File: config.mk
export PLATFORM = ihp-sg13g2
export DESIGN_NAME = pkt_bus_master_flat
export DESIGN_NICKNAME = d
export VERILOG_FILES = /design/src/rtl/pkt_bus_pkg.sv /design/src/rtl/pkt_bus_master_if.sv /design/src/rtl/pkt_bus_timeout.sv /design/src/rtl/pkt_bus_master.sv /design/src/flat_wrapper.sv
export SDC_FILE = /design/constraint.sdc
export NUM_CORES = 1
export LEC_CHECK = 0
export BUFFER_PORTS_ARGS = -buffer_cell sg13g2_buf_4
export CAP_MARGIN = 20
export CORE_ASPECT_RATIO = 1.75
export CORE_UTILIZATION = 48
export CTS_CLUSTER_SIZE = 6
export DETAILED_ROUTE_END_ITERATION = 6
export PLACE_DENSITY = 0.8
export SYNTH_ARGS = -nofsm -noshare
export SYNTH_HDL_FRONTEND = slang
export SYNTH_SLANG_ARGS = --single-unit
File: constraint.sdc
create_clock -name clk_i -period 2.5 [get_ports clk_i]
set_input_delay 0.25 -clock clk_i [delete_from_list [all_inputs] [get_ports clk_i]]
set_output_delay 0.25 -clock clk_i [all_outputs]
set_load 0.01 [all_outputs]
File: src/rtl/pkt_bus_pkg.sv
// Shared state encoding and register-window offsets for the PKT bus master.
package pkt_bus_pkg;

  typedef enum logic [2:0] {
    IDLE   = 3'd0,
    WR_IDX = 3'd1,
    WR_REQ = 3'd2,
    RD_CHK = 3'd3,
    WR_CLR = 3'd4,
    DONE   = 3'd5
  } pkt_state_e;

  localparam logic [31:0] PKT_OFF_REQ    = 32'h0000_0000;
  localparam logic [31:0] PKT_OFF_KEYIDX = 32'h0000_0004;

endpackage

File: src/rtl/pkt_bus_master_if.sv
// Client handshake plus register-bus initiator signals of the PKT bus master.
interface pkt_bus_master_if #(
  parameter int ADDR_WIDTH = 32,
  parameter int DATA_WIDTH = 32
);

  logic                      key_valid_i;
  logic                      key_ready_o;
  logic [31:0]               key_index_i;
  logic                      done_o;
  logic                      err_o;
  logic [ADDR_WIDTH-1:0]     reg_addr_o;
  logic                      reg_write_o;
  logic [DATA_WIDTH-1:0]     reg_wdata_o;
  logic [DATA_WIDTH/8-1:0]   reg_wstrb_o;
  logic                      reg_valid_o;
  logic [DATA_WIDTH-1:0]     reg_rdata_i;
  logic                      reg_ready_i;
  logic                      reg_error_i;

  modport master (
    input  key_valid_i, key_index_i, reg_rdata_i, reg_ready_i, reg_error_i,
    output key_ready_o, done_o, err_o, reg_addr_o, reg_write_o, reg_wdata_o,
           reg_wstrb_o, reg_valid_o
  );

  modport slave (
    output key_valid_i, key_index_i, reg_rdata_i, reg_ready_i, reg_error_i,
    input  key_ready_o, done_o, err_o, reg_addr_o, reg_write_o, reg_wdata_o,
           reg_wstrb_o, reg_valid_o
  );

endinterface

File: src/rtl/pkt_bus_timeout.sv
// Per-state wait counter; expired fires in the cycle the count would reach TIMEOUT_CYCLES.
module pkt_bus_timeout #(
  parameter int TIMEOUT_CYCLES = 16
) (
  input  logic clk_i,
  input  logic rst_i,
  input  logic clear,
  input  logic count,
  output logic expired
);

  localparam int CNT_W = $clog2(TIMEOUT_CYCLES + 1);

  logic [CNT_W-1:0] r_count;

  // wait counter: clear has priority over counting
  always_ff @(posedge clk_i or posedge rst_i) begin
    if (rst_i) begin
      r_count <= {CNT_W{1'b0}};
    end else if (clear) begin
      r_count <= {CNT_W{1'b0}};
    end else if (count) begin
      r_count <= r_count + CNT_W'(1);
    end else begin
      r_count <= r_count;
    end
  end

  assign expired = count && (r_count == CNT_W'(TIMEOUT_CYCLES - 1));

endmodule

File: src/rtl/pkt_bus_master.sv
// Issues the PKT key-index / request / clear register sequence for each client key.
// Define PKT_BUS_MASTER_READBACK_EN to add a read-back check of the request bit.
module pkt_bus_master
  import pkt_bus_pkg::*;
#(
  parameter int                    ADDR_WIDTH     = 32,
  parameter int                    DATA_WIDTH     = 32,
  parameter logic [ADDR_WIDTH-1:0] BASE_ADDR      = {ADDR_WIDTH{1'b0}},
  parameter int                    TIMEOUT_CYCLES = 16
) (
  input  logic                   clk_i,
  input  logic                   rst_i,
  pkt_bus_master_if.master       bus
);

  localparam logic [2:0] S_IDLE   = 3'(IDLE);
  localparam logic [2:0] S_WR_IDX = 3'(WR_IDX);
  localparam logic [2:0] S_WR_REQ = 3'(WR_REQ);
  localparam logic [2:0] S_RD_CHK = 3'(RD_CHK);
  localparam logic [2:0] S_WR_CLR = 3'(WR_CLR);
  localparam logic [2:0] S_DONE   = 3'(DONE);

  localparam logic [ADDR_WIDTH-1:0] ADDR_REQ    = BASE_ADDR + ADDR_WIDTH'(PKT_OFF_REQ);
  localparam logic [ADDR_WIDTH-1:0] ADDR_KEYIDX = BASE_ADDR + ADDR_WIDTH'(PKT_OFF_KEYIDX);

  logic [2:0]            r_state;
  logic [31:0]           r_index;
  logic                  r_err;
  logic                  r_key_ready;
  logic                  r_done;
  logic                  r_err_o;
  logic                  r_valid;
  logic                  r_write;
  logic [ADDR_WIDTH-1:0] r_addr;
  logic [DATA_WIDTH-1:0] r_wdata;

  logic [2:0]            w_next_state;
  logic                  w_take;
  logic [31:0]           w_index;
  logic                  w_beat;
  logic                  w_count;
  logic                  w_clear;
  logic                  w_expired;
  logic                  w_rd_bad;
  logic                  w_set_err;
  logic                  w_nx_valid;
  logic                  w_nx_write;
  logic [ADDR_WIDTH-1:0] w_nx_addr;
  logic [DATA_WIDTH-1:0] w_nx_wdata;
  logic                  w_unused_rdata;

  assign w_take         = (r_state == S_IDLE) && bus.key_valid_i && r_key_ready;
  assign w_index        = w_take ? bus.key_index_i : r_index;
  assign w_beat         = r_valid && bus.reg_ready_i;
  assign w_count        = r_valid && !bus.reg_ready_i;
  assign w_clear        = (w_next_state != r_state);
  assign w_set_err      = (w_beat && bus.reg_error_i) || w_expired || w_rd_bad;
  assign w_unused_rdata = ^bus.reg_rdata_i;

  pkt_bus_timeout #(
    .TIMEOUT_CYCLES (TIMEOUT_CYCLES)
  ) u_timeout (
    .clk_i   (clk_i),
    .rst_i   (rst_i),
    .clear   (w_clear),
    .count   (w_count),
    .expired (w_expired)
  );

  // next-state decode; a bus error or timeout in any beat short-cuts to DONE
  always_comb begin
    w_next_state = r_state;
    w_rd_bad     = 1'b0;
    case (r_state)
      S_IDLE: begin
        if (w_take) w_next_state = S_WR_IDX;
        else        w_next_state = S_IDLE;
      end
      S_WR_IDX: begin
        if (w_beat)         w_next_state = bus.reg_error_i ? S_DONE : S_WR_REQ;
        else if (w_expired) w_next_state = S_DONE;
        else                w_next_state = S_WR_IDX;
      end
      S_WR_REQ: begin
`ifdef PKT_BUS_MASTER_READBACK_EN
        if (w_beat)         w_next_state = bus.reg_error_i ? S_DONE : S_RD_CHK;
`else
        if (w_beat)         w_next_state = bus.reg_error_i ? S_DONE : S_WR_CLR;
`endif
        else if (w_expired) w_next_state = S_DONE;
        else                w_next_state = S_WR_REQ;
      end
`ifdef PKT_BUS_MASTER_READBACK_EN
      S_RD_CHK: begin
        if (w_beat) begin
          w_rd_bad     = !bus.reg_rdata_i[0];
          w_next_state = (bus.reg_error_i || !bus.reg_rdata_i[0]) ? S_DONE : S_WR_CLR;
        end else if (w_expired) begin
          w_next_state = S_DONE;
        end else begin
          w_next_state = S_RD_CHK;
        end
      end
`endif
      S_WR_CLR: begin
        if (w_beat || w_expired) w_next_state = S_DONE;
        else                     w_next_state = S_WR_CLR;
      end
      S_DONE:  w_next_state = S_IDLE;
      default: w_next_state = S_IDLE;
    endcase
  end

  // bus request for the state being entered, so outputs come straight from flops
  always_comb begin
    w_nx_valid = 1'b0;
    w_nx_write = 1'b0;
    w_nx_addr  = {ADDR_WIDTH{1'b0}};
    w_nx_wdata = {DATA_WIDTH{1'b0}};
    case (w_next_state)
      S_WR_IDX: begin
        w_nx_valid = 1'b1;
        w_nx_write = 1'b1;
        w_nx_addr  = ADDR_KEYIDX;
        w_nx_wdata = DATA_WIDTH'(w_index);
      end
      S_WR_REQ: begin
        w_nx_valid = 1'b1;
        w_nx_write = 1'b1;
        w_nx_addr  = ADDR_REQ;
        w_nx_wdata = DATA_WIDTH'(32'h1);
      end
`ifdef PKT_BUS_MASTER_READBACK_EN
      S_RD_CHK: begin
        w_nx_valid = 1'b1;
        w_nx_addr  = ADDR_REQ;
      end
`endif
      S_WR_CLR: begin
        w_nx_valid = 1'b1;
        w_nx_write = 1'b1;
        w_nx_addr  = ADDR_REQ;
      end
      default: begin
        w_nx_valid = 1'b0;
      end
    endcase
  end

  // FSM state, latched key index and sticky error flag
  always_ff @(posedge clk_i or posedge rst_i) begin
    if (rst_i) begin
      r_state <= S_IDLE;
      r_index <= 32'h0;
      r_err   <= 1'b0;
    end else begin
      r_state <= w_next_state;
      r_index <= w_index;
      if (r_state == S_DONE) r_err <= 1'b0;
      else if (w_set_err)    r_err <= 1'b1;
      else                   r_err <= r_err;
    end
  end

  // registered client and bus outputs
  always_ff @(posedge clk_i or posedge rst_i) begin
    if (rst_i) begin
      r_key_ready <= 1'b1;
      r_done      <= 1'b0;
      r_err_o     <= 1'b0;
      r_valid     <= 1'b0;
      r_write     <= 1'b0;
      r_addr      <= {ADDR_WIDTH{1'b0}};
      r_wdata     <= {DATA_WIDTH{1'b0}};
    end else begin
      r_key_ready <= (w_next_state == S_IDLE);
      r_done      <= (w_next_state == S_DONE);
      r_err_o     <= (w_next_state == S_DONE) && (r_err || w_set_err);
      r_valid     <= w_nx_valid;
      r_write     <= w_nx_write;
      r_addr      <= w_nx_addr;
      r_wdata     <= w_nx_wdata;
    end
  end

  assign bus.key_ready_o = r_key_ready;
  assign bus.done_o      = r_done;
  assign bus.err_o       = r_err_o;
  assign bus.reg_valid_o = r_valid;
  assign bus.reg_write_o = r_write;
  assign bus.reg_addr_o  = r_addr;
  assign bus.reg_wdata_o = r_wdata;
  assign bus.reg_wstrb_o = {(DATA_WIDTH/8){1'b1}};

endmodule

File: src/flat_wrapper.sv
// flat-port wrapper written by rule: the top's interface ports become plain ports
module pkt_bus_master_flat import pkt_bus_pkg::*;
#(
  parameter int                    ADDR_WIDTH     = 32,
  parameter int                    DATA_WIDTH     = 32,
  parameter logic [ADDR_WIDTH-1:0] BASE_ADDR      = {ADDR_WIDTH{1'b0}},
  parameter int                    TIMEOUT_CYCLES = 16
)
  (clk_i, rst_i, bus_key_valid_i, bus_key_index_i, bus_reg_rdata_i, bus_reg_ready_i, bus_reg_error_i, bus_key_ready_o, bus_done_o, bus_err_o, bus_reg_addr_o, bus_reg_write_o, bus_reg_wdata_o, bus_reg_wstrb_o, bus_reg_valid_o);
  pkt_bus_master_if #(.ADDR_WIDTH(ADDR_WIDTH), .DATA_WIDTH(DATA_WIDTH)) bus_i ();
  input  logic clk_i;
  input  logic rst_i;
  input wire logic [$bits(bus_i.key_valid_i)-1:0] bus_key_valid_i;
  input wire logic [$bits(bus_i.key_index_i)-1:0] bus_key_index_i;
  input wire logic [$bits(bus_i.reg_rdata_i)-1:0] bus_reg_rdata_i;
  input wire logic [$bits(bus_i.reg_ready_i)-1:0] bus_reg_ready_i;
  input wire logic [$bits(bus_i.reg_error_i)-1:0] bus_reg_error_i;
  output wire logic [$bits(bus_i.key_ready_o)-1:0] bus_key_ready_o;
  output wire logic [$bits(bus_i.done_o)-1:0] bus_done_o;
  output wire logic [$bits(bus_i.err_o)-1:0] bus_err_o;
  output wire logic [$bits(bus_i.reg_addr_o)-1:0] bus_reg_addr_o;
  output wire logic [$bits(bus_i.reg_write_o)-1:0] bus_reg_write_o;
  output wire logic [$bits(bus_i.reg_wdata_o)-1:0] bus_reg_wdata_o;
  output wire logic [$bits(bus_i.reg_wstrb_o)-1:0] bus_reg_wstrb_o;
  output wire logic [$bits(bus_i.reg_valid_o)-1:0] bus_reg_valid_o;
  assign bus_i.key_valid_i = bus_key_valid_i;
  assign bus_i.key_index_i = bus_key_index_i;
  assign bus_i.reg_rdata_i = bus_reg_rdata_i;
  assign bus_i.reg_ready_i = bus_reg_ready_i;
  assign bus_i.reg_error_i = bus_reg_error_i;
  assign bus_key_ready_o = bus_i.key_ready_o;
  assign bus_done_o = bus_i.done_o;
  assign bus_err_o = bus_i.err_o;
  assign bus_reg_addr_o = bus_i.reg_addr_o;
  assign bus_reg_write_o = bus_i.reg_write_o;
  assign bus_reg_wdata_o = bus_i.reg_wdata_o;
  assign bus_reg_wstrb_o = bus_i.reg_wstrb_o;
  assign bus_reg_valid_o = bus_i.reg_valid_o;
  pkt_bus_master #(.ADDR_WIDTH(ADDR_WIDTH), .DATA_WIDTH(DATA_WIDTH), .BASE_ADDR(BASE_ADDR), .TIMEOUT_CYCLES(TIMEOUT_CYCLES)) u_core (.clk_i(clk_i), .rst_i(rst_i), .bus(bus_i));
endmodule
File: ihp-sg13g2_excerpts/config.mk
# Excerpt of ihp-sg13g2/config.mk
# A value set with ?= is a default, which the design's own settings replace.
export DONT_USE_CELLS += \
sg13g2_lgcp_1 \
sg13g2_sighold \
sg13g2_slgcp_1 \
sg13g2_dfrbp_2
export IO_PLACER_V ?= Metal2
export IO_PLACER_H ?= Metal3
export CORE_MARGIN ?= 17.5
export PLACE_DENSITY ?= 0.65
export MIN_ROUTING_LAYER    ?= Metal2
export MAX_ROUTING_LAYER    ?= Metal5
File: ihp-sg13g2_excerpts/tech.lef
# Excerpt of ihp-sg13g2/lef/sg13g2_tech.lef
LAYER Metal1
  TYPE ROUTING ;
  DIRECTION HORIZONTAL ;
  PITCH 0.42 ;
  WIDTH 0.16 ;
END Metal1
LAYER Metal2
  TYPE ROUTING ;
  DIRECTION VERTICAL ;
  PITCH 0.48 ;
  WIDTH 0.20 ;
END Metal2
LAYER Metal3
  TYPE ROUTING ;
  DIRECTION HORIZONTAL ;
  PITCH 0.42 ;
  WIDTH 0.20 ;
END Metal3
LAYER Metal4
  TYPE ROUTING ;
  DIRECTION VERTICAL ;
  PITCH 0.48 ;
  WIDTH 0.20 ;
END Metal4
LAYER Metal5
  TYPE ROUTING ;
  DIRECTION HORIZONTAL ;
  PITCH 0.42 ;
  WIDTH 0.20 ;
END Metal5
# Excerpt of ihp-sg13g2/lef/sg13g2_stdcell.lef
SITE CoreSite
  CLASS CORE ;
  SIZE 0.48 BY 3.78 ;
END CoreSite
File: ihp-sg13g2_excerpts/setRC.tcl
# Excerpt of ihp-sg13g2/setRC.tcl
# Resistance in kohm and capacitance in pF, per um of wire. Final timing uses extracted values instead.
set_layer_rc -layer Metal2 -resistance 2.53519E-03 -capacitance 1.69121E-04
set_layer_rc -layer Metal3 -resistance 1.54329E-03 -capacitance 1.82832E-04
set_layer_rc -layer Metal4 -resistance 6.31424E-04 -capacitance 1.66454E-04
set_layer_rc -layer Metal5 -resistance 6.84051E-04 -capacitance 8.57431E-05
set_wire_rc -signal -resistance 2.07259E-03 -capacitance 1.73072E-04
set_wire_rc -clock -resistance 2.48603E-03 -capacitance 1.44812E-04
File: ihp-sg13g2_excerpts/cells.lib
/* Excerpt of the cell library that the flow read, with its values unchanged. It holds, for a
   selection of cell families, the type with the most instances after synthesis (run 1). Some cells
   of the worst setup path after layout (run 1) are included. Delay tables are given for some arcs
   of that path, cut to the rows and columns near its slews and loads. Where several tables fit an
   arc's edges, the slowest sets its delay; tables that set no delay on this path are left out.
   Further tables are examples, with their first few index points only. Other cells, attributes and
   tables are omitted. */
/* ihp-sg13g2/lib/sg13g2_stdcell_typ_1p20V_25C.lib */
library (sg13g2_stdcell_typ_1p20V_25C) {
  delay_model : table_lookup;
  capacitive_load_unit (1,pf);
  leakage_power_unit : "1pW";
  time_unit : "1ns";
  voltage_unit : "1V";
  nom_temperature : 25;
  nom_voltage : 1.2;
  operating_conditions (sg13g2_stdcell_typ_1p20V_25C) {
    process : 1;
    temperature : 25;
    voltage : 1.2;
  }
  lu_table_template (TIMING_DELAY_7x7ds1) {
    variable_1 : input_net_transition;
    variable_2 : total_output_net_capacitance;
  }
  power_lut_template (passive_POWER_7x1ds1) {
    variable_1 : input_transition_time;
  }
  cell (sg13g2_a21oi_2) {
    area : 14.5152;
    pin (Y) {
      direction : "output";
      function : "!((A1*A2)+B1)";
      timing () {
        related_pin : "A1";
        timing_sense : negative_unate;
        timing_type : combinational;
        cell_fall (TIMING_DELAY_7x7ds1) {
          index_1 ("0.0966, 0.174, 0.3294");
          index_2 ("0.001, 0.0468");
          values ( \
            "0.0637239, 0.17566", \
            "0.0806653, 0.212489", \
            "0.103948, 0.270867" \
          );
        }
      }
    }
    pin (A1) {
      direction : "input";
      capacitance : 0.00581304;
    }
    pin (A2) {
      direction : "input";
      capacitance : 0.00608028;
    }
    pin (B1) {
      direction : "input";
      capacitance : 0.00564011;
    }
  }
  cell (sg13g2_buf_1) {
    area : 7.2576;
    cell_leakage_power : 110.317;
    pin (X) {
      direction : "output";
      function : "A";
      timing () {
        related_pin : "A";
        timing_sense : positive_unate;
        timing_type : combinational;
        cell_rise (TIMING_DELAY_7x7ds1) {
          index_1 ("0.0186, 0.0966, 0.174, 0.3294");
          index_2 ("0.0234, 0.039, 0.0648");
          values ( \
            "0.115315, 0.158891, 0.230819", \
            "0.149228, 0.192875, 0.26469", \
            "0.170779, 0.214343, 0.286279", \
            "0.202704, 0.246186, 0.317797" \
          );
        }
      }
    }
    pin (A) {
      direction : "input";
      capacitance : 0.00226339;
    }
  }
  cell (sg13g2_dfrbpq_1) {
    area : 48.9888;
    cell_leakage_power : 510.516;
    pin (Q) {
      direction : "output";
      function : "IQ";
      timing () {
        related_pin : "CLK";
        timing_sense : non_unate;
        timing_type : rising_edge;
        cell_rise (TIMING_DELAY_7x7ds1) {
          index_1 ("0.0186, 0.0966");
          index_2 ("0.001, 0.0234, 0.039");
          values ( \
            "0.156312, 0.221556, 0.264872", \
            "0.193883, 0.259702, 0.303134" \
          );
        }
      }
    }
    pin (CLK) {
      direction : "input";
      capacitance : 0.00276968;
      internal_power () {
        rise_power (passive_POWER_7x1ds1) {
          index_1 ("0.0186, 0.0966");
          values ( \
            "0.0110468, 0.0106605" \
          );
        }
      }
    }
    pin (D) {
      direction : "input";
      capacitance : 0.00141962;
    }
    pin (RESET_B) {
      direction : "input";
      capacitance : 0.00508666;
    }
    ff (IQ,IQN) {
      clear : "RESET_B'";
      clocked_on : "CLK";
      next_state : "D";
    }
  }
  cell (sg13g2_mux2_1) {
    area : 18.144;
    cell_leakage_power : 246.339;
    pin (X) {
      direction : "output";
      function : "(!S*A0)+(S*A1)";
    }
    pin (A0) {
      direction : "input";
      capacitance : 0.00278055;
    }
    pin (A1) {
      direction : "input";
      capacitance : 0.00288461;
    }
    pin (S) {
      direction : "input";
      capacitance : 0.00505031;
    }
  }
  cell (sg13g2_nand2_2) {
    area : 10.8864;
    pin (Y) {
      direction : "output";
      function : "!(A*B)";
      timing () {
        related_pin : "A";
        timing_sense : negative_unate;
        timing_type : combinational;
        cell_rise (TIMING_DELAY_7x7ds1) {
          index_1 ("0.0186, 0.0966, 0.174");
          index_2 ("0.001, 0.0468");
          values ( \
            "0.0204448, 0.0866931", \
            "0.0389719, 0.129352", \
            "0.0479238, 0.162963" \
          );
        }
      }
    }
    pin (A) {
      direction : "input";
      capacitance : 0.00559162;
    }
    pin (B) {
      direction : "input";
      capacitance : 0.00571313;
    }
  }
  cell (sg13g2_nor2b_2) {
    area : 12.7008;
    cell_leakage_power : 219.031;
    pin (Y) {
      direction : "output";
      function : "!(A+!B_N)";
      timing () {
        related_pin : "A";
        timing_sense : negative_unate;
        timing_type : combinational;
        cell_fall (TIMING_DELAY_7x7ds1) {
          index_1 ("0.174, 0.3294");
          index_2 ("0.001, 0.0468");
          values ( \
            "0.0494213, 0.157155", \
            "0.06187, 0.209249" \
          );
        }
      }
    }
    pin (A) {
      direction : "input";
      capacitance : 0.00567165;
    }
    pin (B_N) {
      direction : "input";
      capacitance : 0.00268047;
    }
  }
  cell (sg13g2_o21ai_1) {
    area : 9.072;
    pin (Y) {
      direction : "output";
      function : "!((A1+A2)*B1)";
      timing () {
        related_pin : "B1";
        timing_sense : negative_unate;
        timing_type : combinational;
        when : "(!A1 * A2)";
        cell_rise (TIMING_DELAY_7x7ds1) {
          index_1 ("0.0186, 0.0966, 0.174, 0.3294");
          index_2 ("0.001, 0.0234");
          values ( \
            "0.0262113, 0.103863", \
            "0.049992, 0.147256", \
            "0.0625123, 0.18345", \
            "0.0802571, 0.241576" \
          );
        }
      }
    }
    pin (A1) {
      direction : "input";
      capacitance : 0.00337155;
    }
    pin (A2) {
      direction : "input";
      capacitance : 0.0033406;
    }
    pin (B1) {
      direction : "input";
      capacitance : 0.00320963;
    }
  }
}
-- Word-level counts from Yosys, hierarchy flattened
Cells that the tools add are included.
- register bits: 80
- output and inout bits: 73
- multiplexer cells: 17
- equal/unequal tests: 10
- reduce and logical (&&, ||, !) cells: 16
- add/subtract/negate cells: 1
- operator list (kind ; number):
    32-bit case mux with 2 select lines ; 1
    32-bit 2-to-1 mux ; 1
    3-bit 2-to-1 mux ; 6
    3-bit equality test, second input constant ; 4
    3-bit case mux with 4 select lines ; 1
    5-bit 2-to-1 mux ; 2
    1-bit logical AND ; 7
    3-bit by 1-bit equality test with 1-bit output, second input constant ; 2
    3-bit by 2-bit equality test with 1-bit output, second input constant ; 2
    3-bit zero test ; 2
    1-bit 2-to-1 mux ; 6
    5-bit by 1-bit adder with 5-bit output, second input constant ; 1
    5-bit by 4-bit equality test with 1-bit output, second input constant ; 1
    2-bit nonzero test ; 2
    1-bit logical OR ; 3
    3-bit != test ; 1
    3-bit OR reduction ; 1
    1-bit zero test ; 1

-- Logic depth before layout (Yosys ltp)
Gate-level depths: netlist (run 1).
- depth after elaboration: 9
- gate-level depth with buffers: 8
- gate-level depth less buffers: 6

-- By module
Synthesis (run 1) repeated with hierarchy kept, for this count alone.
- cells, all modules: 254
- area total of the unflattened synthesis: 6016.5 um2
- modules (own cells, without submodules) (module ; cells an instance ; times used ; sequential area each (um2) ; area an instance (um2)):
    pkt_bus_master ; 232 ; 1 ; 3576.2 ; 5610.0
    pkt_bus_timeout ; 22 ; 1 ; 244.9 ; 406.4

-- Worst setup path before layout (run 1)
OpenSTA, ideal clock, no wires.
- path kind: input to register
- from: input bus_reg_ready_i
- to: register u_core.r_wdata[10] (netlist: u_core.bus.reg_wdata_o[10])
- slack: 1.287 ns
- arrival time: 1.094 ns
- stages: 8
- cell sequence: nand3b_1 -> or4_1 -> buf_4 -> a21oi_2 -> or2_2 -> nand2_2 -> buf_8 -> nor2b_2
- word-level cells in the longest chain between the ends: 8
- ends and longest elaborated chain (what ; line ; source):
    start: declaration ; flat_wrapper.sv:16 ; input wire logic [$bits(bus_i.reg_ready_i)-1:0] bus_reg_ready_i;
    1-bit zero test ; pkt_bus_master.sv:55 ; assign w_count = r_valid && !bus.reg_ready_i;
    1-bit logical AND ; pkt_bus_master.sv:55 ;
    1-bit logical AND ; pkt_bus_timeout.sv:29 ; assign expired = count && (r_count == CNT_W'(TIMEOUT_CYCLES - 1));
    3-bit 2-to-1 mux (tied with other cells) ; pkt_bus_master.sv:90 ; else if (w_expired) w_next_state = S_DONE;
    3-bit 2-to-1 mux (tied with other cells) ; pkt_bus_master.sv:88 ; if (w_beat) w_next_state = bus.reg_error_i ? S_DONE : S_WR_CLR;
    3-bit case mux with 4 select lines (*) ; pkt_bus_master.sv:74 ; case (r_state)
    3-bit by 2-bit equality test with 1-bit output or 3-bit by 1-bit equality test with 1-bit output (tied branches) ; pkt_bus_master.sv:120 ; case (w_next_state)
    32-bit case mux with 2 select lines (*) ; pkt_bus_master.sv:120 ;
    named net u_core.w_nx_wdata[10] ; pkt_bus_master.sv:49 ; logic [DATA_WIDTH-1:0] w_nx_wdata;
    end signal: assignment ; pkt_bus_master.sv:174 ; r_wdata <= {DATA_WIDTH{1'b0}};
    end signal: assignment ; pkt_bus_master.sv:182 ; r_wdata <= w_nx_wdata;
    end: declaration ; pkt_bus_master.sv:35 ; logic [DATA_WIDTH-1:0] r_wdata;
The timed path passes the listed nets; every way through them passes the cells marked *.
A chain may end at the register's enable or synchronous reset.

-- Worst setup path after layout (run 1)
- from: register u_core.r_valid (netlist: u_core.bus.reg_valid_o)
- to: register u_core.r_wdata[27] (netlist: u_core.bus.reg_wdata_o[27])
- word-level cells in the longest chain between the ends: 7
- ends and longest elaborated chain (what ; line ; source):
    start: declaration ; pkt_bus_master.sv:32 ; logic r_valid;
    start signal: assignment ; pkt_bus_master.sv:179 ; r_valid <= w_nx_valid;
    1-bit logical AND ; pkt_bus_master.sv:55 ;
    1-bit logical AND ; pkt_bus_timeout.sv:29 ;
    3-bit 2-to-1 mux (tied with other cells) ; pkt_bus_master.sv:90 ;
    3-bit 2-to-1 mux (tied with other cells) ; pkt_bus_master.sv:88 ;
    3-bit case mux with 4 select lines (*) ; pkt_bus_master.sv:74 ;
    3-bit by 2-bit equality test with 1-bit output or 3-bit by 1-bit equality test with 1-bit output (tied branches) ; pkt_bus_master.sv:120 ;
    32-bit case mux with 2 select lines (*) ; pkt_bus_master.sv:120 ;
    named net u_core.w_nx_wdata[27] ; pkt_bus_master.sv:49 ;
Marked as above.

-- The excerpt's cells in the synthesized netlist (run 1)
- instances and area (library cell ; number ; area (um2)):
    dfrbpq_1 ; 78 ; 3821.1
    buf_1 ; 37 ; 268.5
    mux2_1 ; 32 ; 580.6
    nor2b_2 ; 29 ; 368.3
    o21ai_1 ; 4 ; 36.3
    a21oi_2 ; 2 ; 29.0
    nand2_2 ; 1 ; 10.9
    types not in the excerpt (21) ; 70 ; 656.8
    total ; 253 ; 5771.6

-- Slew, load and delay along the final worst setup path (run 1)
Loads are pin plus wire capacitance. Wire resistance can move a delay away from a plain table lookup.
- path kind: register to register
- launch clock arrival: 0.2911 ns
- arcs (library cell ; arc ; edges ; wire delay to the input (ns) ; slew at the input (ns) ; output load (pF) ; cell delay (ns) ; output arrival (ns)):
    dfrbpq_1 ; CLK to Q ; rise to rise ; 0.0000 ; 0.0271 ; 0.0272 ; 0.2362 ; 0.5273
    nand3b_1 ; C to Y ; rise to fall ; 0.0002 ; 0.1163 ; 0.0129 ; 0.1658 ; 0.6934
    or4_1 ; C to X ; fall to fall ; 0.0002 ; 0.1322 ; 0.0319 ; 0.3116 ; 1.0052
    o21ai_1 ; B1 to Y ; fall to rise ; 0.0007 ; 0.1291 ; 0.0084 ; 0.0904 ; 1.0963
    a21oi_2 ; A1 to Y ; rise to fall ; 0.0001 ; 0.1214 ; 0.0348 ; 0.1562 ; 1.2526
    nand2_2 ; A to Y ; fall to rise ; 0.0004 ; 0.1286 ; 0.0058 ; 0.0531 ; 1.3062
    buf_1 ; A to X ; rise to rise ; 0.0000 ; 0.0418 ; 0.0578 ; 0.2205 ; 1.5267
    buf_1 ; A to X ; rise to rise ; 0.0008 ; 0.2397 ; 0.0532 ; 0.2668 ; 1.7943
    nor2b_2 ; A to Y ; rise to fall ; 0.0004 ; 0.2216 ; 0.0034 ; 0.0596 ; 1.8543
- arrival time: 1.8543 ns
- data required time: 2.6681 ns
- slack: 0.8137 ns

==> results of run 1 <==
## cell usage in the layout (no fill, tap or decap), types with 4 or more instances in the layout
cell type / synthesis / layout
a21oi_1: 5 / 5
dfrbpq_1: 78 / 78
nor2b_2: 29 / 29
nor2_1: 13 / 13
buf_16: 0 / 16
o21ai_1: 4 / 4
nand3_1: 5 / 5
buf_4: 1 / 74
nand2_1: 8 / 8
tiehi: 1 / 4
buf_1: 37 / 21
mux2_1: 32 / 32
nor2b_1: 5 / 5
inv_1: 8 / 10
tielo: 1 / 31
## layout make-up
cell class	instances	area share, %
sequential	78	50.0
multi-input combinational	121	19.8
timing repair buffer	97	16.3
clock buffer	17	9.81
tie	35	3.33
inverter	8	0.570
clock inverter	2	0.143
## power groups by stage
stage,Clock (W),Sequential [W],Combinational (W)
finish,0.00134,0.00251,0.00128
global route,0.00141,0.00254,0.00140
CTS,0.00136,0.00252,0.00130
detailed placement,0,0.00253,0.00129
global placement,0,0.00252,0.00126
floorplan,0,0.00254,0.000908
## per-stage QoR
step | worst slack [ns] | util, % | instances | hold slack, ns
3_5_place_dp | 0.731 | 58.0 | 339 | 0.307
5_1_grt | 0.605 | 64.4 | 358 | 0.140
2_1_floorplan | 0.688 | - | 286 | 0.273
3_3_place_gp | 0.754 | 58.0 | 339 | 0.285
6_report | 0.814 | 64.4 | 358 | 0.164
4_1_cts | 0.778 | 64.4 | 358 | 0.147
## critical path, stage by stage (launching register included)
cell and delay [ns]:
dfrbpq_1 0.24, nand3b_1 0.17, or4_1 0.31, o21ai_1 0.09, a21oi_2 0.16, nand2_2 0.05, buf_1 0.22, buf_1 0.27
nor2b_2 0.06
## registers in the layout, summed over array words and instances, names as in the netlist
name and count:
u_core.bus.err_o 1, u_core.r_state 3, u_core.r_err 1, u_core.bus.reg_valid_o 1
u_core.bus.key_ready_o 1, u_core.r_index 32, u_core.bus.done_o 1, u_core.u_timeout.r_count 5
u_core.bus.reg_addr_o 1, u_core.bus.reg_wdata_o 32
## routing by layer
metal | up-vias | wire length (um)
Metal1 | 1026 | -
Metal2 | 810 | 5560
Metal4 | 0 | 244
Metal5 | - | 0
Metal3 | 38 | 3820
## worst paths after layout
path,slack [ns],start,cells past startpoint,to
worst max-delay path,0.81,u_core.bus.reg_valid_o$_DFF_PP0_,8,u_core.bus.reg_wdata_o[27]$_DFF_PP0_
min in group asynchronous,0.27,rst_i,2,u_core.r_index[19]$_DFF_PP0_
max in group asynchronous,1.56,rst_i,5,u_core.bus.reg_wdata_o[27]$_DFF_PP0_
worst min-delay path,0.16,bus_key_index_i[30],2,u_core.r_index[30]$_DFF_PP0_
worst max register to register,0.81,u_core.bus.reg_valid_o$_DFF_PP0_,8,u_core.bus.reg_wdata_o[27]$_DFF_PP0_
worst min register to register,0.31,u_core.u_timeout.r_count[3]$_DFFE_PP0P_,2,u_core.u_timeout.r_count[3]$_DFFE_PP0P_
## kinds of logic after synthesis
kind of cell	synth area share (%)
xor+xnor	0.754
flops	66.2
mux	10.1
compound gates	2.11
buf+inv	7.36
simple gates	13.3
other cells	0.251
==> results.py, run 1 <==
metrics = {
    "min_path": {
        "hp-class": "in -> reg",
    },
    "grt": {
        "grtUsageTotal_pct": 6.71,
        "grt_max_degree": 17,
        "grt_use_metal3_pct": 9.35,
        "grt_pass1_vias": 2025,
        "use_metal4_pct": 0,
        "gr-usage-metal2_pct": 18.5,
        "grt_pass1_wl_mm": 14.8,
        "antenna_found_initial": 0,
        "top_usage_layer": "Metal2",
        "grt_overflow": 0,
    },
    "placed_design": {
        "dpl.hpwl_mm": 7.45,
        "placedInstanceArea_um2": 6870,
        "gp_congestion": 0.553,
        "io_buffers": 74,
    },
    "routing": {
        "wl_per_cell_um": 26.9,
        "vias": 1874,
        "dr.pass1.iters": 4,
        "ant_nets": 0,
        "drtIter0Drc": 68,
        "finalWirelength_mm": 9.62,
        "drc": 0,
        "avgViaCountPerCell": 5.23,
    },
    "layout": {
        "diodes": 0,
        "final_area_um2": 7640,
        "multiInputGateArea_um2": 1510,
        "drive_gt1_share_pct": 35.5,
        "fill_cells": 542,
        "regArea_um2": 3820,
        "syn_to_final_growth_pct": 32.3,
        "final_nets": 427,
    },
    "power_and_ir_drop": {
        "leakage_nw": 336,
        "p_sw_w": 0.00103,
        "p_seq_share_pct": 48.9,
        "cellInternalPower_w": 0.00411,
        "max-vdd-ir-drop_v": 0.00434,
        "power_w": 0.00514,
        "swShare_pct": 20.1,
        "power.density_nw_per_um2": 673,
        "p_comb_share_pct": 25.0,
        "clkPwrFrac_pct": 26.1,
    },
    "sta": {
        "worstMarginPinSlew_ns": 0.267,
        "drv_fanout": 1,
        "period_needed_ns": 1.69,
        "period_share_pct": 67.5,
        "finalHoldViolCount": 0,
        "setup_viol": 0,
        "finalSetupTns_ns": 0,
        "max-slew-margin-rel_pct": 89.3,
        "max_clock_freq_mhz": 593,
        "clock_skew_ns": 0.00369,
        "rsz0062_at_grt": "false",
        "drv_slew": 0,
    },
    "die": {
        "tap_cells": 0,
        "row_count": 38,
        "die_h_um": 180,
        "fp.dieW_um": 118,
        "core_area_um2": 11900,
        "die-area_um2": 21200,
        "start_util_pct": 48.7,
        "pin_count": 142,
    },
    "status": {
        "violations": "fanout limit",
        "run_status": "finished, violations left",
    },
    "logic_synthesis": {
        "synth_cells": 253,
        "synth_most_common_cell": "dfrbpq_1",
        "synth_top_cell_by_area": "dfrbpq_1",
        "yosys_warnings": 1,
        "synth_top_flop_cell": "dfrbpq_1",
        "synth_area_um2": 5770,
        "synth.avg_cell_area_um2": 22.8,
        "yosysSeqAreaShare_pct": 66.2,
        "synth_top_area_share_pct": 66.2,
        "ys_ff_latch": 78,
        "synth_area_leaders": "dfrbpq_1 (66%), mux2_1 (10%), nor2b_2 (6.4%)",
        "synth.cells.most_frequent": "dfrbpq_1 (78), buf_1 (37), mux2_1 (32), nor2b_2 (29), nor2_1 (13)",
        "synth.distinct_cells": 28,
    },
    "setup_path": {
        "worstSetupPathType": "reg -> reg",
        "start_kind": "register",
        "crit_fanout": 8,
        "cp.required_ns": 2.67,
        "arrival_ns": 1.85,
        "cp-end-kind": "register",
    },
    "clock_tree": {
        "cts_setup_buffers": 0,
        "cts.path.max_buffers": 2,
        "cts_tree": "built",
        "cts_made_buffers": 17,
        "path_clk_slew_ns": 0.03,
        "cts_hold_buf": 0,
        "cts.sinks": 78,
        "htree_levels": 4,
        "clock_latency_ns": 0.29,
        "cts-resized-gates": 0,
        "clockRootBuffer": "buf_8",
    },
    "run": {
        "max-cap-violations": 0,
    },
}
No activity file was read; power rests on OpenSTA's default activity.
==> inputs of run 2 (changes only) <==
Settings changed: CORE_UTILIZATION 48 to 44, PLACE_DENSITY 0.8 to 0.77.
Clock period 2.5 ns to 1.47 ns, I/O delays scaled along.
==> results.py, run 2 (synthesized netlist as in run 1, its figures left out) <==
metrics = {
    "sta": {
        "worstMarginPinSlew_ns": 0.244,
        "drv_slew": 0,
        "max_clock_freq_mhz": 746,
        "worst_slack_ns": 0.130,
        "finalHoldViolCount": 0,
        "rsz0062_at_grt": "false",
        "period_share_pct": 91.1,
        "clock_skew_ns": 0.00721,
        "setup_viol": 0,
        "max-slew-margin-rel_pct": 90.3,
        "finalSetupTns_ns": 0,
        "drv_fanout": 1,
        "period_needed_ns": 1.34,
    },
    "grt": {
        "grtUsageTotal_pct": 6.44,
        "antenna_found_initial": 0,
        "grt_max_degree": 17,
        "grt_pass1_vias": 2154,
        "grt_pass1_wl_mm": 15.3,
        "grt_overflow": 0,
    },
    "die": {
        "die-area_um2": 22700,
        "die_h_um": 187,
        "tap_cells": 0,
        "row_count": 39,
        "pin_count": 142,
        "start_util_pct": 45.6,
        "fp.dieW_um": 122,
        "core_area_um2": 12700,
    },
    "power_and_ir_drop": {
        "cellInternalPower_w": 0.00707,
        "leakage_nw": 385,
        "swShare_pct": 20.2,
        "power.density_nw_per_um2": 1150,
        "clkPwrFrac_pct": 25.8,
        "p_sw_w": 0.00179,
        "max-vdd-ir-drop_v": 0.00932,
        "p_comb_share_pct": 25.8,
        "p_seq_share_pct": 48.4,
    },
    "routing": {
        "avgViaCountPerCell": 5.29,
        "ant_nets": 0,
        "dr.pass1.iters": 4,
        "finalWirelength_mm": 9.93,
        "wl_per_cell_um": 27.3,
        "vias": 1927,
        "drtIter0Drc": 76,
        "drc": 0,
    },
    "placed_design": {
        "pre_cts_slack_ns": 0.0706,
        "placedInstanceArea_um2": 6940,
        "dpl.hpwl_mm": 7.85,
        "io_buffers": 74,
        "gp_congestion": 0.580,
    },
    "setup_path": {
        "reg2reg_from": "u_core.bus.reg_valid_o$_DFF_PP0_",
        "start_kind": "register",
        "cp-end-kind": "register",
        "slowest_delay_ns": 0.25,
        "worstSetupPathType": "reg -> reg",
        "cp_num_buf_inv": 1,
        "slowest_stage": "or4_1",
        "startpoint": "u_core.bus.reg_valid_o$_DFF_PP0_",
        "crit_family": "simple AND/OR/NAND/NOR gates",
        "crit_fanout": 6,
        "arrival_ns": 1.50,
        "path_cells": "nand3b_1 > or4_1 > buf_1 > a21oi_1 > nor3_2 > o21ai_1 > nor3_1",
        "cp.required_ns": 1.63,
    },
    "clock_tree": {
        "clockRootBuffer": "buf_8",
        "path_clk_slew_ns": 0.03,
        "cts.sinks": 78,
        "htree_levels": 4,
        "clock_latency_ns": 0.29,
        "cts_hold_buf": 0,
        "cts_tree": "built",
        "cts_made_buffers": 17,
        "cts.path.max_buffers": 2,
    },
    "run": {
        "max-cap-violations": 0,
    },
    "status": {
        "violations": "fanout limit",
        "run_status": "finished, violations left",
    },
    "min_path": {
        "hp-class": "in -> reg",
        "min_from": "bus_key_index_i[30]",
    },
    "layout": {
        "multiInputGateArea_um2": 1510,
        "final_common_cell": "dfrbpq_1",
        "final_area_um2": 7720,
        "syn_to_final_growth_pct": 33.8,
        "regArea_um2": 3820,
        "diodes": 0,
        "final_nets": 433,
        "drive_gt1_share_pct": 37.6,
        "final_cell_mix": "dfrbpq_1 (77), buf_4 (76), mux2_1 (32), tielo (31), nor2b_2 (29)",
        "fill_cells": 598,
    },
}
## run 2: changes by cell type in the layout (fill, tap and decap cells not counted)
cell / delta
inv_2: +1
buf_8: +1
buf_1: -2
buf_4: +2
dfrbpq_2: +1
inv_1: -1
buf_2: +5
dfrbpq_1: -1
## run 2: area by class of cell
| type | count | area share (%) |
|---|---|---|
| Clock buffer | 17 | 9.70 |
| Clock inverter | 2 | 0.141 |
| Inverter | 8 | 0.587 |
| Multi-Input combinational cell | 121 | 19.6 |
| Sequential cell | 78 | 49.5 |
| Tie cell | 35 | 3.29 |
| Timing Repair Buffer | 103 | 17.2 |
## run 2: what timing repair did
item	4_1_cts	5_1_grt
gates resized for setup	0	2
hold endpoints to repair	0	0
setup buffers	0	3
endpoints found under the setup margin	0	13
## run 2: final timing paths
check	end	slack (ns)	cells past startpoint
setup / recovery	u_core.u_timeout.r_count[1]$_DFFE_PP0P_	0.13	7
setup reg to reg	u_core.u_timeout.r_count[1]$_DFFE_PP0P_	0.13	7
hold reg to reg	u_core.u_timeout.r_count[3]$_DFFE_PP0P_	0.30	2
max in group asynchronous	u_core.bus.reg_wdata_o[7]$_DFF_PP0_	0.86	4
min in group asynchronous	u_core.r_index[3]$_DFF_PP0_	0.11	2
hold / removal	u_core.r_index[30]$_DFF_PP0_	0.06	2
## run 2: per-layer routing
metal   up-vias  routed length [um]  track usage (%)
Metal5        -                   0                0
Metal4        0                  70            0.122
Metal3       21                4040             9.38
Metal2      863                5820             17.0
Metal1     1043                   -                -
## run 2: power groups by stage
stage	logic (W)	registers, W	clock network (W)
3_5_place_dp	0.00229	0.00431	0
6_report	0.00228	0.00429	0.00228
2_1_floorplan	0.00154	0.00431	0
4_1_cts	0.00231	0.00430	0.00232
3_3_place_gp	0.00223	0.00430	0
5_1_grt	0.00250	0.00435	0.00240
## run 2: stage by stage
| step | hold WS [ns] | util [%] | total power, W | instances |
|---|---|---|---|---|
| after global placement | 0.285 | 54.8 | 0.00652 | 342 |
| after floorplan | 0.273 | - | 0.00586 | 286 |
| after detailed placement | 0.296 | 54.8 | 0.00660 | 342 |
| final | 0.0631 | 61.0 | 0.00886 | 364 |
| after global routing | 0.0377 | 61.0 | 0.00924 | 364 |
| after CTS | 0.0485 | 60.8 | 0.00892 | 361 |
==> inputs of run 3 (changes only) <==
Settings changed: ABC_AREA set to 1, SLEW_MARGIN set to 20.
==> results.py, run 3 <==
metrics = {
    "sta": {
        "drv_slew": 0,
        "rsz0062_at_grt": "false",
        "drv_fanout": 1,
        "max_clock_freq_mhz": 769,
        "clock_skew_ns": 0.00799,
        "setup_viol": 0,
        "max-slew-margin-rel_pct": 90.1,
        "worstMarginPinSlew_ns": 0.249,
        "period_needed_ns": 1.30,
        "finalSetupTns_ns": 0,
        "period_share_pct": 88.5,
        "finalHoldViolCount": 0,
    },
    "clock_tree": {
        "cts.path.max_buffers": 2,
        "cts_tree": "built",
        "cts.sinks": 78,
        "path_clk_slew_ns": 0.03,
        "cts_made_buffers": 17,
        "clock_latency_ns": 0.30,
        "htree_levels": 4,
        "cts-resized-gates": 0,
        "clockRootBuffer": "buf_8",
        "cts_setup_buffers": 0,
        "cts_hold_buf": 0,
    },
    "logic_synthesis": {
        "synthMuxAreaShare_pct": 0.307,
        "synth_compound_gate_area_share_pct": 6.58,
        "yosysSeqAreaShare_pct": 64.7,
        "synth_area_um2": 5900,
        "synth.avg_cell_area_um2": 18.5,
        "ys_ff_latch": 78,
        "synth_top_cell_by_area": "dfrbpq_1",
        "yosys_warnings": 1,
        "synth-simple-area-share_pct": 16.9,
        "synth_most_common_cell": "dfrbpq_1",
        "synth.distinct_cells": 27,
        "synth_cells": 319,
        "synth.cells.most_frequent": "dfrbpq_1 (78), buf_1 (42), inv_1 (42), o21ai_1 (35), nor2_2 (33)",
        "synth_xor_area_share_pct": 0.492,
        "synth_top_flop_cell": "dfrbpq_1",
        "synth_area_leaders": "dfrbpq_1 (65%), nor2_2 (6.1%), o21ai_1 (5.4%)",
        "synth_comb_area_leader": "simple AND/OR/NAND/NOR gates",
        "synth_top_area_share_pct": 64.7,
    },
    "die": {
        "core_area_um2": 13100,
        "fp.dieW_um": 123,
        "row_count": 40,
        "die-area_um2": 23100,
        "die_h_um": 188,
        "start_util_pct": 44.9,
        "pin_count": 142,
        "tap_cells": 0,
    },
    "layout": {
        "final_nets": 497,
        "final_common_cell": "dfrbpq_1",
        "final_core_util_pct": 59.6,
        "final_cell_mix": "dfrbpq_1 (78), buf_4 (76), inv_1 (43), o21ai_1 (35), nor2_2 (33)",
        "diodes": 0,
        "drive_gt1_share_pct": 33.2,
        "final_area_um2": 7830,
        "syn_to_final_growth_pct": 32.6,
    },
    "routing": {
        "wl_per_cell_um": 24.3,
        "vias": 2175,
        "avgViaCountPerCell": 5.08,
        "drc": 0,
        "finalWirelength_mm": 10.4,
        "dr.pass1.iters": 6,
        "ant_nets": 0,
        "drtIter0Drc": 89,
    },
    "setup_path": {
        "worstSetupPathType": "reg -> reg",
        "cp.required_ns": 1.64,
        "crit_fanout": 8,
        "start_kind": "register",
        "cp-end-kind": "register",
        "arrival_ns": 1.47,
    },
    "power_and_ir_drop": {
        "p_sw_w": 0.00207,
        "clkPwrFrac_pct": 25.9,
        "swShare_pct": 23.5,
        "p_comb_share_pct": 25.6,
        "cellInternalPower_w": 0.00673,
        "p_seq_share_pct": 48.5,
        "max-vdd-ir-drop_v": 0.00857,
        "power.density_nw_per_um2": 1120,
        "leakage_nw": 397,
    },
    "status": {
        "run_status": "finished, violations left",
        "violations": "fanout limit",
    },
    "placed_design": {
        "gp_congestion": 0.560,
        "dpl.hpwl_mm": 8.14,
        "io_buffers": 74,
        "placedInstanceArea_um2": 7070,
    },
    "grt": {
        "grt_pass1_wl_mm": 16.2,
        "grt_pass1_vias": 2326,
        "antenna_found_initial": 0,
        "grtUsageTotal_pct": 6.60,
        "grt_max_degree": 17,
        "grt_overflow": 0,
    },
    "run": {
        "max-cap-violations": 0,
    },
    "min_path": {
        "hp-class": "in -> reg",
    },
}
run 3: cell count changes after synthesis, sizes merged, moves of 2 or more:
cell / delta
a21oi: -3
nor3: +4
buf: +2
nand2b: +30
nor2: +28
nor2b: -32
inv: +36
nand2: +7
and2: -2
mux2: -31
o21ai: +31
run 3: worst max-delay path, stage by stage, from the launching register on:
cell and delay (ns):
dfrbpq_1 0.21, nor2_1 0.10, nand4_1 0.15, buf_2 0.15, buf_1 0.14, buf_1 0.16, o21ai_1 0.19, inv_1 0.08
run 3: per-stage QoR:
stage / hold WS, ns / setup WS [ns] / power, W / instances
after detailed placement: 0.322 / 0.168 / 0.00655 / 409
after global placement: 0.314 / 0.213 / 0.00647 / 409
after CTS: 0.0675 / 0.164 / 0.00888 / 428
final: 0.0780 / 0.169 / 0.00880 / 428
after floorplan: 0.290 / 0.437 / 0.00579 / 352
after global routing: 0.0573 / 0.0256 / 0.00926 / 428
run 3: worst paths after layout:
kind                                             start                              endpoint  slack (ns)  cells past startpoint
min reg2reg                u_core.r_index[0]$_DFF_PP0_           u_core.r_index[0]$_DFF_PP0_        0.33                      1
max reg2reg                u_core.r_state[1]$_DFF_PP0_          u_core.r_index[17]$_DFF_PP0_        0.17                      7
min in group asynchronous                        rst_i  u_core.bus.reg_wdata_o[17]$_DFF_PP0_        0.09                      2
max in group asynchronous                        rst_i              u_core.r_err$_DFFE_PP0P_        0.97                      4
min                                 bus_key_index_i[0]           u_core.r_index[0]$_DFF_PP0_        0.08                      2
max                        u_core.r_state[1]$_DFF_PP0_          u_core.r_index[17]$_DFF_PP0_        0.17                      7
run 3: power groups by stage:
stage | clock network (W) | registers [W] | logic, W
final | 0.00228 | 0.00427 | 0.00225
after global routing | 0.00241 | 0.00431 | 0.00254
after CTS | 0.00232 | 0.00428 | 0.00228
after detailed placement | 0 | 0.00430 | 0.00226
after global placement | 0 | 0.00428 | 0.00220
after floorplan | 0 | 0.00432 | 0.00147
run 3: final cells by class:
cell class	instances	area, um^2
tie cells	35	254
clock buffers	17	749
fillers	679	5310
repair buffers	103	1310
multi-input cells	149	1440
clock inverters	2	10.9
flip-flops and latches	78	3820
inverters	44	249
run 3: routing by layer:
| metal | up-vias | routed length (um) | GRT usage, % |
|---|---|---|---|
| Metal5 | - | 0 | 0 |
| Metal4 | 0 | 158 | 0 |
| Metal3 | 44 | 3890 | 8.66 |
| Metal2 | 935 | 6360 | 19.2 |
| Metal1 | 1196 | - | - |
run 3: cell families after synthesis:
logic type / after synthesis
AO/OA/AOI/OAI: 41
XOR/XNOR: 2
buffers and inverters: 90
flip-flops: 78
multiplexers: 1
other: 2
AND/OR/NAND/NOR: 105
